===== src/rtl/mx_alu_scheduler.sv =====
// Round-robin scheduler sharing one MXINT8 ALU among NUM_REQ requesters, one op in flight.
// Optional WAIT watchdog enabled by defining MX_ALU_SCHED_TIMEOUT_EN.
module mx_alu_scheduler #(
   parameter int NUM_REQ = 2,
   parameter int OP_W    = 3,
   parameter int ADDR_W  = 5,
   parameter int TAG_W   = 4,
   parameter int TIMEOUT = 64
) (
   input  logic                        clk,
   input  logic                        rst,
   input  logic [NUM_REQ-1:0]          req_valid,
   output logic [NUM_REQ-1:0]          req_ready,
   input  logic [NUM_REQ*OP_W-1:0]     req_op,
   input  logic [NUM_REQ*ADDR_W-1:0]   req_src_a,
   input  logic [NUM_REQ*ADDR_W-1:0]   req_src_b,
   input  logic [NUM_REQ*ADDR_W-1:0]   req_dst,
   input  logic [NUM_REQ*TAG_W-1:0]    req_tag,
   output logic                        alu_start,
   output logic [OP_W-1:0]             alu_op,
   output logic [ADDR_W-1:0]           alu_src_a,
   output logic [ADDR_W-1:0]           alu_src_b,
   output logic [ADDR_W-1:0]           alu_dst,
   input  logic                        alu_done,
   input  logic [1:0]                  alu_status,
   output logic                        rsp_valid,
   input  logic                        rsp_ready,
   output logic [$clog2(NUM_REQ)-1:0]  rsp_id,
   output logic [TAG_W-1:0]            rsp_tag,
   output logic [2:0]                  rsp_status,
   output logic [15:0]                 ops_done
);

   localparam int          ID_W = $clog2(NUM_REQ);
   localparam int unsigned NR   = NUM_REQ;

   if (NUM_REQ < 2 || NUM_REQ > 8 || TIMEOUT < 1) begin : g_param_check
      $error("mx_alu_scheduler: parameter out of range");
   end

   typedef enum logic [1:0] {
      S_IDLE,
      S_ISSUE,
      S_WAIT,
      S_RESP
   } state_t;

   state_t              state_q, state_d;
   logic [ID_W-1:0]     rr_ptr_q, rr_ptr_d;
   logic [ID_W-1:0]     gnt_q, gnt_d;
   logic [OP_W-1:0]     op_q, op_d;
   logic [ADDR_W-1:0]   src_a_q, src_a_d;
   logic [ADDR_W-1:0]   src_b_q, src_b_d;
   logic [ADDR_W-1:0]   dst_q, dst_d;
   logic [TAG_W-1:0]    tag_q, tag_d;
   logic [2:0]          status_q, status_d;
   logic [15:0]         ops_q, ops_d;

`ifdef MX_ALU_SCHED_TIMEOUT_EN
   localparam int WD_W = $clog2(TIMEOUT + 1);
   logic [WD_W-1:0]     wd_q, wd_d;
`endif

   logic                grant_found;
   logic [ID_W-1:0]     grant_idx;
   logic [ID_W-1:0]     cand;
   int unsigned         rr_idx;
   int unsigned         base;
   logic [OP_W-1:0]     sel_op;
   logic [ADDR_W-1:0]   sel_src_a;
   logic [ADDR_W-1:0]   sel_src_b;
   logic [ADDR_W-1:0]   sel_dst;
   logic [TAG_W-1:0]    sel_tag;

   // First valid requester scanning upward from rr_ptr, wrapping at NUM_REQ.
   always_comb begin
      grant_found = 1'b0;
      grant_idx   = '0;
      rr_idx      = '0;
      cand        = '0;
      for (int unsigned i = 0; i < NR; i++) begin
         rr_idx = 32'(rr_ptr_q) + i;
         if (rr_idx >= NR) rr_idx = rr_idx - NR;
         cand = ID_W'(rr_idx);
         if (!grant_found && req_valid[cand]) begin
            grant_found = 1'b1;
            grant_idx   = cand;
         end
      end
   end

   always_comb begin
      base      = 32'(grant_idx);
      sel_op    = req_op[base*OP_W +: OP_W];
      sel_src_a = req_src_a[base*ADDR_W +: ADDR_W];
      sel_src_b = req_src_b[base*ADDR_W +: ADDR_W];
      sel_dst   = req_dst[base*ADDR_W +: ADDR_W];
      sel_tag   = req_tag[base*TAG_W +: TAG_W];
   end

   always_comb begin
      req_ready = '0;
      if (state_q == S_IDLE && grant_found && !rst) req_ready[grant_idx] = 1'b1;
   end

   always_comb begin
      state_d   = state_q;
      rr_ptr_d  = rr_ptr_q;
      gnt_d     = gnt_q;
      op_d      = op_q;
      src_a_d   = src_a_q;
      src_b_d   = src_b_q;
      dst_d     = dst_q;
      tag_d     = tag_q;
      status_d  = status_q;
      ops_d     = ops_q;
      alu_start = 1'b0;
      rsp_valid = 1'b0;
`ifdef MX_ALU_SCHED_TIMEOUT_EN
      wd_d      = wd_q;
`endif
      case (state_q)
         S_IDLE: begin
            if (grant_found) begin
               gnt_d    = grant_idx;
               op_d     = sel_op;
               src_a_d  = sel_src_a;
               src_b_d  = sel_src_b;
               dst_d    = sel_dst;
               tag_d    = sel_tag;
               rr_ptr_d = (grant_idx == ID_W'(NUM_REQ - 1)) ? '0 : grant_idx + 1'b1;
               state_d  = S_ISSUE;
            end
         end
         S_ISSUE: begin
            alu_start = !rst;
            state_d   = S_WAIT;
`ifdef MX_ALU_SCHED_TIMEOUT_EN
            wd_d      = '0;
`endif
         end
         S_WAIT: begin
            // A completion arriving in the expiry cycle still reports normal status.
            if (alu_done) begin
               status_d = {1'b0, alu_status};
               state_d  = S_RESP;
            end
`ifdef MX_ALU_SCHED_TIMEOUT_EN
            else if (wd_q == WD_W'(TIMEOUT - 1)) begin
               status_d = 3'b100;
               state_d  = S_RESP;
            end else begin
               wd_d = wd_q + 1'b1;
            end
`endif
         end
         S_RESP: begin
            rsp_valid = !rst;
            if (rsp_ready) begin
               if (ops_q != 16'hFFFF) ops_d = ops_q + 16'd1;
               state_d = S_IDLE;
            end
         end
         default: state_d = S_IDLE;
      endcase
   end

   always_ff @(posedge clk) begin
      if (rst) begin
         state_q  <= S_IDLE;
         rr_ptr_q <= '0;
         gnt_q    <= '0;
         op_q     <= '0;
         src_a_q  <= '0;
         src_b_q  <= '0;
         dst_q    <= '0;
         tag_q    <= '0;
         status_q <= '0;
         ops_q    <= '0;
`ifdef MX_ALU_SCHED_TIMEOUT_EN
         wd_q     <= '0;
`endif
      end else begin
         state_q  <= state_d;
         rr_ptr_q <= rr_ptr_d;
         gnt_q    <= gnt_d;
         op_q     <= op_d;
         src_a_q  <= src_a_d;
         src_b_q  <= src_b_d;
         dst_q    <= dst_d;
         tag_q    <= tag_d;
         status_q <= status_d;
         ops_q    <= ops_d;
`ifdef MX_ALU_SCHED_TIMEOUT_EN
         wd_q     <= wd_d;
`endif
      end
   end

   assign alu_op     = op_q;
   assign alu_src_a  = src_a_q;
   assign alu_src_b  = src_b_q;
   assign alu_dst    = dst_q;
   assign rsp_id     = gnt_q;
   assign rsp_tag    = tag_q;
   assign rsp_status = status_q;
   assign ops_done   = ops_q;

endmodule


===== config.mk =====
export PLATFORM = asap7
export DESIGN_NAME = mx_alu_scheduler
export DESIGN_NICKNAME = d
export VERILOG_FILES = /design/src/rtl/mx_alu_scheduler.sv
export SDC_FILE = /design/constraint.sdc
export NUM_CORES = 1
export LEC_CHECK = 0
export BUFFER_PORTS_ARGS = -buffer_cell BUFx2_ASAP7_75t_R
export CAP_MARGIN = 15
export CELL_PAD_IN_SITES_DETAIL_PLACEMENT = 0
export CELL_PAD_IN_SITES_GLOBAL_PLACEMENT = 2
export CORE_ASPECT_RATIO = 2
export CORE_MARGIN = 1.2
export CORE_UTILIZATION = 30
export CORNER = TC
export DETAILED_ROUTE_END_ITERATION = 16
export HOLD_SLACK_MARGIN = 5.0
export PLACE_DENSITY = 0.82
export SETUP_SLACK_MARGIN = 30.0
export SLEW_MARGIN = 0
export SYNTH_ARGS = -nofsm -noshare
export SYNTH_HDL_FRONTEND = slang
export SYNTH_SLANG_ARGS = --single-unit

===== constraint.sdc =====
# times in ps, capacitances in fF
create_clock -name clk -period 340 [get_ports clk]
set_clock_uncertainty 5 [all_clocks]
set_input_delay 34 -clock clk [delete_from_list [all_inputs] [get_ports clk]]
set_output_delay 34 -clock clk [all_outputs]
set_load 5 [all_outputs]

======== Yosys cells after proc, flatten, opt, wreduce, memory -nomap -nowiden ========
Cells that the tools add are included.
word-level totals
  flip-flop bits (word level) ............. 44
  output and inout port bits .............. 46
  bits of input ports ..................... 52
operators by class
  shifts and indexed selects .............. 5
  multiply operators ...................... 2
  add/subtract/negate cells ............... 5
  reductions and logical operators ........ 11
  magnitude comparators ................... 6
  mux-type cells .......................... 20
  eq/ne operators ......................... 7
operators with widths
  cell                                                                   count
  10-bit by 5-bit variable part select with 5-bit output                 3
  16-bit by 1-bit adder with 16-bit output, second input constant        1
  16-bit != test, second input constant                                  1
  1-bit two-way mux                                                      14
  2-bit two-way mux                                                      4
  2-bit one-hot mux with 4 select lines                                  1
  8-bit by 4-bit variable part select with 4-bit output                  1
  1-bit by 2-bit < comparator with 1-bit output, second input constant   3
  2-bit != test, second input constant                                   3
  3-bit AND reduction                                                    2
  6-bit by 4-bit variable part select with 3-bit output                  1
  2-bit == test, second input constant                                   2
  1-bit logical AND                                                      4
  1-bit by 3-bit multiplier with 4-bit output, second input constant     1
  2-bit AND reduction                                                    2
  1-bit by 2-bit multiplier with 3-bit output, second input constant     1
  1-bit by 1-bit adder with 2-bit output, second input constant          1
  2-bit by 1-bit == test with 1-bit output, second input constant        1
  1-bit by 2-bit >= comparator with 1-bit output, second input constant  1
  2-bit >= comparator, second input constant                             1
  1-bit logical NOT                                                      2
  2-bit logical NOT                                                      1
  1-bit subtractor, second input constant                                2
  1-bit adder, second input constant                                     1
  2 further kinds                                                        2

======== Longest topological paths before layout ========
Gate-level depths: netlist (run 1).
  depth in word-level cells ............... 13
  mapped depth ............................ 6

======== Worst setup path before layout (run 1) ========
Ideal clock, no wire load.
  path kind ............................... reg2reg
  start point ............................. register ops_q[1] (netlist: ops_done[1])
  end point ............................... register ops_q[15] (netlist: ops_done[15])
  setup slack ............................. 79.5 ps
  arrival ................................. 234.4 ps
  stages on the path, launching flop included .. 5
  required time ........................... 313.9 ps
  library setup time ...................... 21.1 ps
  path buffers ............................ 0
  path through ............................ DFFHQNx1 OR4x1 OR5x1 OR4x1 AOI21x1
on the way
  word-level cells in the longest chain between the ends .. 2
  elaborated cells between the ends (all ways) .. 3
RTL lines
  item                                                                              RTL line  text
  start, declared                                                                   57        logic [15:0] ops_q, ops_d;
  start signal, assigned                                                            193       ops_q <= ops_d;
  branches (longest 2 deep; another with 16-bit by 1-bit adder with 16-bit output)  -
Parallel ways; which one is timed is not known.
A chain may end at the register's enable or synchronous reset.

======== Final worst setup path (run 1) ========
  start point ............................. register rr_ptr_q
  end point ............................... output port req_ready[1]
on the way
  word-level cells in the longest chain between the ends .. 13
  elaborated cells between the ends (all ways) .. 25
RTL lines
  item                                                                                                        RTL line  text
  start, declared                                                                                             49        logic [ID_W-1:0] rr_ptr_q, rr_ptr_d;
  start signal, assigned                                                                                      185       rr_ptr_q <= rr_ptr_d;
  1-bit by 2-bit >= comparator with 1-bit output or 1-bit subtractor (tied branches)                          83        if (rr_idx >= NR) rr_idx = rr_idx - NR;
  1-bit two-way mux                                                                                           83
  1-bit two-way mux (implied by the code) (2 in series)                                                       85        if (!grant_found && req_valid[cand]) begin
  1-bit two-way mux                                                                                           85
  1-bit logical NOT                                                                                           85
  1-bit logical AND                                                                                           85
  1-bit two-way mux                                                                                           85
  1-bit by 2-bit < comparator with 1-bit output (implied by the code) or 1-bit >= comparator (tied branches)  103       if (state_q == S_IDLE && grant_found && !rst) req_ready[grant_idx] = 1'b1;
  1-bit logical AND (implied by the code)                                                                     103
  1-bit two-way mux (implied by the code)                                                                     103
  1-bit demux with 1-bit select                                                                               103
  2-bit two-way mux (*)                                                                                       103
  end, declared                                                                                               13        output logic [NUM_REQ-1:0] req_ready,
Mark *: on every way between the ends. The rest lies on a longest branch, timed or not. The select of a mux whose other input is x is not followed.

==> results of run 1 <==
==> sequential cells by signal, indices dropped and copies added (netlist names) <==
| signal | flops |
|---|---|
| rsp_status | 2 |
| alu_op | 3 |
| ops_done | 16 |
| rsp_tag | 4 |
| alu_src_a | 5 |
| state_q | 2 |
| alu_dst | 5 |
| alu_src_b | 5 |
| rr_ptr_q | 1 |
| rsp_id | 1 |
==> cells by family (layout without fill, tap and decap cells) <==
group / Yosys count / after routing / synth area share, %
and+or+nand+nor: 64 / 64 / 21.3
buffers and inverters: 59 / 190 / 10.1
AOI/OAI and AO/OA: 58 / 58 / 25.9
DFF: 44 / 44 / 42.5
other: 1 / 1 / 0.145
==> synthesized netlist by cell type (all sizes together), types with 6 or more instances <==
master and count:
AO21 6, OA21 6, AO222 15, BUF 11, AO22 9, INV 48, OR3 6, OR4 11
OA211 8, OAI21 6, NOR2 10, AND3 8, OR2 6, DFFHQN 44
==> worst paths after layout <==
check,startpoint,end,slack (ps),cells past startpoint
hold reg to reg,ops_done[15],ops_done[15],55,1
hold / removal,req_tag[4],rsp_tag[0],9,3
setup / recovery,rr_ptr_q,req_ready[1],43,4
setup reg to reg,ops_done[5],ops_done[14],71,4
==> final cells by class <==
class                   instances  area, um2
clock buffers                   7      0.787
fillers                       532       53.7
inverters                      48       2.10
multi-input cells             122       14.3
flip-flops and latches         44       12.9
well taps                     102       2.97
tie cells                       1     0.0437
repair buffers                135       9.91
==> per-stage QoR <==
stage               util [%]  total power, mW  setup slack, ps  cells
detailed placement      40.7            0.262             67.8    415
global placement        40.7            0.262             68.9    415
CTS                     44.1            0.358             30.7    455
global route            44.5            0.370             31.9    459
floorplan                  -            0.238             79.5    226
finish                  44.5            0.358             42.6    459
==> power by group through the flow <==
stage               registers [mW]  clock network (mW)  logic, mW
global placement             0.182                   0     0.0804
CTS                          0.176              0.0924     0.0904
detailed placement           0.182                   0     0.0805
finish                       0.175              0.0900     0.0928
global route                 0.175              0.0972     0.0972
floorplan                    0.179                   0     0.0584
==> repair_timing <==
action                                  4_1_cts  5_1_grt
gates resized for setup                       4        0
endpoints found under the setup margin        2        2
setup buffers                                 0        4
hold buffers                                 33        0
hold endpoints to repair                     18        0
==> worst reg2reg max path: cells and delay by family, from the launching register on <==
kind / cells / stage delay [ps]
AO/OA/AOI/OAI: 1 / 10
AND/OR/NAND/NOR: 3 / 165
flip-flops: 1 / 79
==> layer usage <==
layer	global-route usage [%]	wire length, um	vias up
M5	2.93	49	0
M2	10.7	251	1360
M7	0	0	-
M4	2.86	75	51
M3	14.2	433	166
M6	0	0	0
M1	-	-	1066
==> impl_metrics.yaml, run 1 <==
placement:
  post_dp_cell_area_um2: 39.4
  hpwl_um: 642
  gp_congestion: 0.564
  io_buffers: 96
outcome:
  status: "complete, no violations"
setup_path:
  startpoint_type: "register"
  cpMaxStageDelayCell: "DFFHQNx1"
  critPathTopFamily: "simple AND/OR/NAND/NOR gates"
  worst-path-max-fanout: 17
  timing_worst_setup_path_type: "reg2out"
  crit_buf_inv: 1
  worstSetupEndpointType: "output pin"
  crit_chain: "NAND2x1 -> AND4x2 -> AND2x4 -> BUFx2"
  cp.arrival_ps: 258
  cp_slowest_stage_delay_ps: 61
  cp.required_ps: 301
detailed_routing:
  drt.antenna.violating_nets: 0
  avgRoutedWirePerCell_um: 1.76
  viasPerCell: 5.76
  drt_wl_total_um: 809
  vias: 2643
  drt_iter0_drc: 45
  drc: 0
  drt_pass1_iterations: 4
power:
  pwr-share-seq_pct: 48.9
  swShare_pct: 28.7
  clkPwrFrac_pct: 25.2
  peakVddDrop_mv: 2.36
  netSwitchingPower_uw: 103
  combPwrFrac_pct: 25.9
  power-per-cell-area_nw_per_um2: 8310
  internal_power_uw: 255
  power_leakage_nw: 37.6
timing:
  period_minus_slack_ps: 297
  fin_hold_ws_ps: 8.71
  rsz0062_at_grt: "no"
  hold_viol_final: 0
  period_share_pct: 87.5
  worst_slew_pin_slew_ps: 88.6
  finalSetupViolations: 0
  setup_tns_ps: 0
  relSlewSlack_pct: 72.3
  max_freq_ghz: 3.36
  report.final.slew_viol_count: 0
synthesis:
  netlist.area_leader.share_pct: 42.5
  synthDistinctLibCells: 30
  async_flop_share_pct: 0
  ys_seq_area_share_pct: 42.5
  synth.largest_area_cell: "DFFHQNx1"
  syn_area_um2: 30.2
  ys.warnings.count: 1
  synth.area.top_cells: "DFFHQNx1, AO222x2, INVx1, AO22x1, OR4x1"
  syn_inst: 226
  syn_nets: 278
  syn_area_per_cell_um2: 0.134
  synthFlopType: "DFFHQNx1"
  ys_ff_latch: 44
floorplan:
  die_y_um: 16.6
  start_util_pct: 31.2
  coreArea_um2: 96.7
  num_io_pins: 98
  num_rows: 51
  dieArea_um2: 157
  dieWidth_um: 9.49
cells_and_area:
  drive_above_1_share_pct: 52.4
  final_cell_mix: "BUFx2, INVx1, DFFHQNx1"
  syn_to_final_growth_pct: 42.4
  post-route-cell-area_um2: 43.0
  final_common_cell: "BUFx2"
  fin_nets: 409
  diodes: 0
clock_network:
  htreeDepth: 2
  clk_pin_slew_ps: 25
  tritoncts: "built"
  cts-root-buf: "BUFx4"
  clockBufferDepth: 2
  cts.sinks: 44
  clkLatencyLatePin_ps: 58
  numCtsBuffers: 5
run:
  cap_violations: 0
global_route:
  grt_pass1_vias: 2694
  grt_max_degree: 20
  grt_pass1_wl_um: 1280
  grt_usage_pct: 6.37
  overflow: 0
worst_hold_path:
  hold_path_class: "in2reg"
Note: power is estimated with default switching activity, not from simulation.
==> inputs of run 2 (changes only) <==
--- a/config.mk
+++ b/config.mk
@@ -11,11 +11,12 @@
 export CELL_PAD_IN_SITES_GLOBAL_PLACEMENT = 2
 export CORE_ASPECT_RATIO = 2
 export CORE_MARGIN = 1.2
-export CORE_UTILIZATION = 30
+export CORE_UTILIZATION = 31
 export CORNER = TC
+export CTS_BUF_LIST = BUFx2_ASAP7_75t_R BUFx4_ASAP7_75t_R BUFx8_ASAP7_75t_R
 export DETAILED_ROUTE_END_ITERATION = 16
 export HOLD_SLACK_MARGIN = 5.0
-export PLACE_DENSITY = 0.82
+export PLACE_DENSITY = 0.85
 export SETUP_SLACK_MARGIN = 30.0
 export SLEW_MARGIN = 0
 export SYNTH_ARGS = -nofsm -noshare
==> impl_metrics.yaml, run 2 (synthesis results as in run 1) <==
clock_network:
  htreeDepth: 2
  numCtsBuffers: 5
  tritoncts: "built"
  clk_pin_slew_ps: 26
  clkLatencyLatePin_ps: 57
  clockBufferDepth: 2
  cts.sinks: 44
  cts-root-buf: "BUFx4"
detailed_routing:
  drt_iter0_drc: 34
  avgRoutedWirePerCell_um: 1.75
  drc: 0
  viasPerCell: 5.74
  drt_wl_total_um: 803
  drt.antenna.violating_nets: 0
  drt_pass1_iterations: 4
  vias: 2633
setup_path:
  worstSetupEndpointType: "output pin"
  cp.required_ps: 301
  worst-r2r-setup-slack_ps: 65
  cp.arrival_ps: 258
  crit_buf_inv: 1
  cpMaxStageDelayCell: "DFFHQNx1"
  startpoint_type: "register"
  cp_slowest_stage_delay_ps: 61
  timing_worst_setup_path_type: "reg2out"
  critPathTopFamily: "simple AND/OR/NAND/NOR gates"
  crit_chain: "NAND2x1 -> AND4x2 -> AND2x4 -> BUFx2"
  worst-path-max-fanout: 17
cells_and_area:
  final_common_cell: "BUFx2"
  fin_nets: 408
  multi_input_area_um2: 14.3
  diodes: 0
  post-route-cell-area_um2: 43.0
  seq_area_um2: 12.9
  syn_to_final_growth_pct: 42.3
  final_cell_mix: "BUFx2, INVx1, DFFHQNx1"
  largest_reg_flops: 16
  drive_above_1_share_pct: 52.4
  fill_cells: 534
outcome:
  status: "complete, no violations"
power:
  power_leakage_nw: 37.5
  peakVddDrop_mv: 2.34
  power-per-cell-area_nw_per_um2: 8320
floorplan:
  coreArea_um2: 95.2
  num_rows: 51
  start_util_pct: 31.7
  num_io_pins: 98
  dieArea_um2: 153
  dieWidth_um: 9.38
  die_y_um: 16.4
timing:
  max_freq_ghz: 3.37
  worst_slew_pin_slew_ps: 89.2
  relSlewSlack_pct: 72.1
  rsz0062_at_grt: "no"
  report.final.slew_viol_count: 0
  hold_viol_final: 0
  period_minus_slack_ps: 297
  setup_tns_ps: 0
  period_share_pct: 87.2
  finalSetupViolations: 0
worst_hold_path:
  hold_path_class: "in2reg"
run:
  cap_violations: 0
placement:
  post_dp_cell_area_um2: 39.3
  io_buffers: 96
  hpwl_um: 629
  gp_congestion: 0.556
global_route:
  overflow: 0
  grt_max_degree: 20
  grt_pass1_vias: 2758
  grt_pass1_wl_um: 1250
  grt_usage_pct: 6.49
run 2: cell count changes in the layout (fill, tap and decap cells not counted):
cell / previous run / this run
BUFx10: 1 / 0
BUFx2: 131 / 132
BUFx3: 5 / 4
BUFx8: 0 / 1
run 2: path summary, 6_finish.rpt:
check / startpoint / to / cells past startpoint
setup / recovery: rr_ptr_q / req_ready[1] / 4
hold / removal: rsp_ready / state_q[1] / 3
setup reg to reg: ops_done[1] / ops_done[15] / 4
hold reg to reg: ops_done[15] / ops_done[15] / 1
run 2: through the flow:
step	worst slack (ps)	instances	total power, mW	utilization (%)	hold WS, ps
floorplan	79.5	226	0.238	-	38.1
global placement	69.0	414	0.262	41.3	54.7
detailed placement	64.7	414	0.262	41.3	55.4
CTS	32.9	458	0.359	45.1	7.03
global route	31.3	459	0.369	45.1	7.27
finish	43.4	459	0.357	45.1	7.14
run 2: layout make-up:
class,instances,share of cell area (%)
clock buffer,8,1.93
timing repair buffer,134,22.9
tie,1,0.102
multi-input combinational,122,33.4
sequential,44,29.9
inverter,48,4.89
tap,102,6.92
run 2: routing by layer:
layer | track usage [%] | part of all wire (%) | up-vias | routed length (um)
M1 | - | - | 1065 | -
M2 | 9.98 | 30 | 1350 | 241
M3 | 15.2 | 54 | 159 | 435
M4 | 3.08 | 8.3 | 59 | 67
M5 | 3.06 | 7.5 | 0 | 60
M6 | 0 | 0 | 0 | 0
M7 | 0 | 0 | - | 0
run 2: timing repair:
item,in CTS,in global routing
resized for setup,4,0
setup endpoints to repair,2,1
hold buffers,34,0
setup buffers,2,1
hold endpoints to repair,22,0
cloned,0,0
run 2: tightest hold or removal path, delay by kind of cell:
| family | cells | cell delay, ps |
|---|---|---|
| AND/OR/NAND/NOR | 1 | 24 |
| buffers and inverters | 1 | 18 |
| AO/OA/AOI/OAI | 1 | 10 |
run 2: where the power goes:
| group | switching [mW] | internal (mW) |
|---|---|---|
| logic | 0.0491 | 0.0434 |
| clock network | 0.0483 | 0.0423 |
| registers | 0.00518 | 0.169 |
| total | 0.103 | 0.255 |
==> inputs of run 3 (changes only) <==
==> constraint.sdc (replaced) <==
# times in ps, capacitances in fF
create_clock -name clk -period 335 [get_ports clk]
set_clock_uncertainty 5 [all_clocks]
set_input_delay 33.5 -clock clk [delete_from_list [all_inputs] [get_ports clk]]
set_output_delay 33.5 -clock clk [all_outputs]
set_load 5 [all_outputs]
==> impl_metrics.yaml, run 3 (synthesis results as in run 1) <==
setup_path:
  worst-r2r-setup-slack_ps: 64
  rr_endpoint: "ops_done[14]"
  worst-path-max-fanout: 18
  timing_worst_setup_path_type: "reg2out"
  r2r_cells: 4
  startpoint_type: "register"
  critPathLaunch: "state_q[0]"
  cp.arrival_ps: 257
  r2r-start: "ops_done[5]"
  cp.required_ps: 297
  endpoint: "req_ready[0]"
  worstSetupEndpointType: "output pin"
detailed_routing:
  drc: 0
  drt_iter0_drc: 28
  wl_m2_um: 243
  vias: 2652
  drt.antenna.violating_nets: 0
  wl_m3_um: 424
  viasPerCell: 5.78
  dr_wl_m4_um: 73
  drt_pass1_iterations: 3
  drt_wl_total_um: 799
  avgRoutedWirePerCell_um: 1.74
  top_layer: "M5"
floorplan:
  num_rows: 51
  num_io_pins: 98
  dieArea_um2: 153
  dieWidth_um: 9.38
  die_y_um: 16.4
  coreArea_um2: 95.2
  start_util_pct: 31.7
power:
  netSwitchingPower_uw: 105
  combPwrFrac_pct: 25.8
  peakVddDrop_mv: 1.92
  power-per-cell-area_nw_per_um2: 8470
  swShare_pct: 28.9
  power_uw: 364
  clkPwrFrac_pct: 25.5
  internal_power_uw: 259
  power_leakage_nw: 37.6
  pwr-share-seq_pct: 48.6
cells_and_area:
  largest_reg_flops: 16
  fin_nets: 408
  drive_above_1_share_pct: 52.4
  fill_cells: 523
  final_cell_mix: "BUFx2, INVx1, DFFHQNx1"
  final_common_cell: "BUFx2"
  syn_to_final_growth_pct: 42.3
  post-route-cell-area_um2: 43.0
  diodes: 0
global_route:
  overflow: 0
  grt_pass1_wl_um: 1230
  grt_max_degree: 20
  grt_usage_pct: 6.38
  grt_pass1_vias: 2657
timing:
  worst_slew_pin_slew_ps: 88.5
  period_minus_slack_ps: 295
  max_freq_ghz: 3.39
  relSlewSlack_pct: 72.3
  period_share_pct: 88.1
  finalSetupViolations: 0
  hold_viol_final: 0
  rsz0062_at_grt: "no"
  setup_tns_ps: 0
  report.final.slew_viol_count: 0
worst_hold_path:
  hold_path_class: "in2reg"
  hold_start: "rsp_ready"
placement:
  post_dp_cell_area_um2: 39.4
  io_buffers: 96
  hpwl_um: 638
  gp_congestion: 0.554
clock_network:
  clk_pin_slew_ps: 27
  numCtsBuffers: 5
  clkLatencyLatePin_ps: 58
  htreeDepth: 2
  tritoncts: "built"
  clockBufferDepth: 2
  cts-root-buf: "BUFx4"
  cts.sinks: 44
run:
  cap_violations: 0
outcome:
  status: "complete, no violations"
==> run 3: stage by stage <==
| stage | worst slack, ps | hold slack [ps] | std cells | utilization (%) |
|---|---|---|---|---|
| finish | 39.8 | 7.07 | 459 | 45.2 |
| global route | 31.1 | 6.63 | 459 | 45.2 |
| CTS | 30.3 | 6.52 | 457 | 45.0 |
| detailed placement | 60.1 | 52.6 | 415 | 41.4 |
| global placement | 64.0 | 52.1 | 415 | 41.4 |
| floorplan | 74.5 | 37.6 | 226 | - |
==> run 3: cell type report <==
cell class | count | area, um2 | area share [%]
Clock buffer | 8 | 0.831 | 1.93
Inverter | 48 | 2.10 | 4.88
Multi-Input combinational cell | 122 | 14.3 | 33.3
Sequential cell | 44 | 12.9 | 29.9
Tap cell | 102 | 2.97 | 6.92
Tie cell | 1 | 0.0437 | 0.102
Timing Repair Buffer | 134 | 9.84 | 22.9
==> run 3: layer usage <==
layer  vias to the layer above  global-route usage [%]
M6                           0                       0
M7                           -                       0
M3                         160                    14.5
M5                           0                    2.98
M4                          63                    3.27
M2                        1364                    10.1
M1                        1065                       -
==> run 3: repair_timing <==
item	CTS	global route
resized for setup	4	0
setup buffers	1	2
hold buffers	33	0
hold endpoints to repair	18	0
endpoints found under the setup margin	2	2
==> run 3: power by group through the flow <==
stage                     Clock, mW  Sequential, mW  Combinational [mW]
after CTS                    0.0947           0.177              0.0931
after detailed placement          0           0.185              0.0816
final                        0.0929           0.177              0.0940
after floorplan                   0           0.182              0.0593
after global placement            0           0.184              0.0814
after global routing         0.0990           0.178              0.0981
==> run 3: how the worst min path moves through the flow <==
stage,to,slack [ps],depth (start not counted)
final,state_q[1],7,3
after global routing,alu_src_b[3],7,3
after CTS,state_q[1],7,3
after detailed placement,ops_done[15],53,1
after global placement,ops_done[15],52,1
after floorplan,alu_src_b[3],38,1
==> run 3: worst max-delay path: stages (launching register included) <==
cell and delay (ps):
DFFHQNx2 69, AND3x1 29, OA21x2 30, AND2x4 34
BUFx2 34
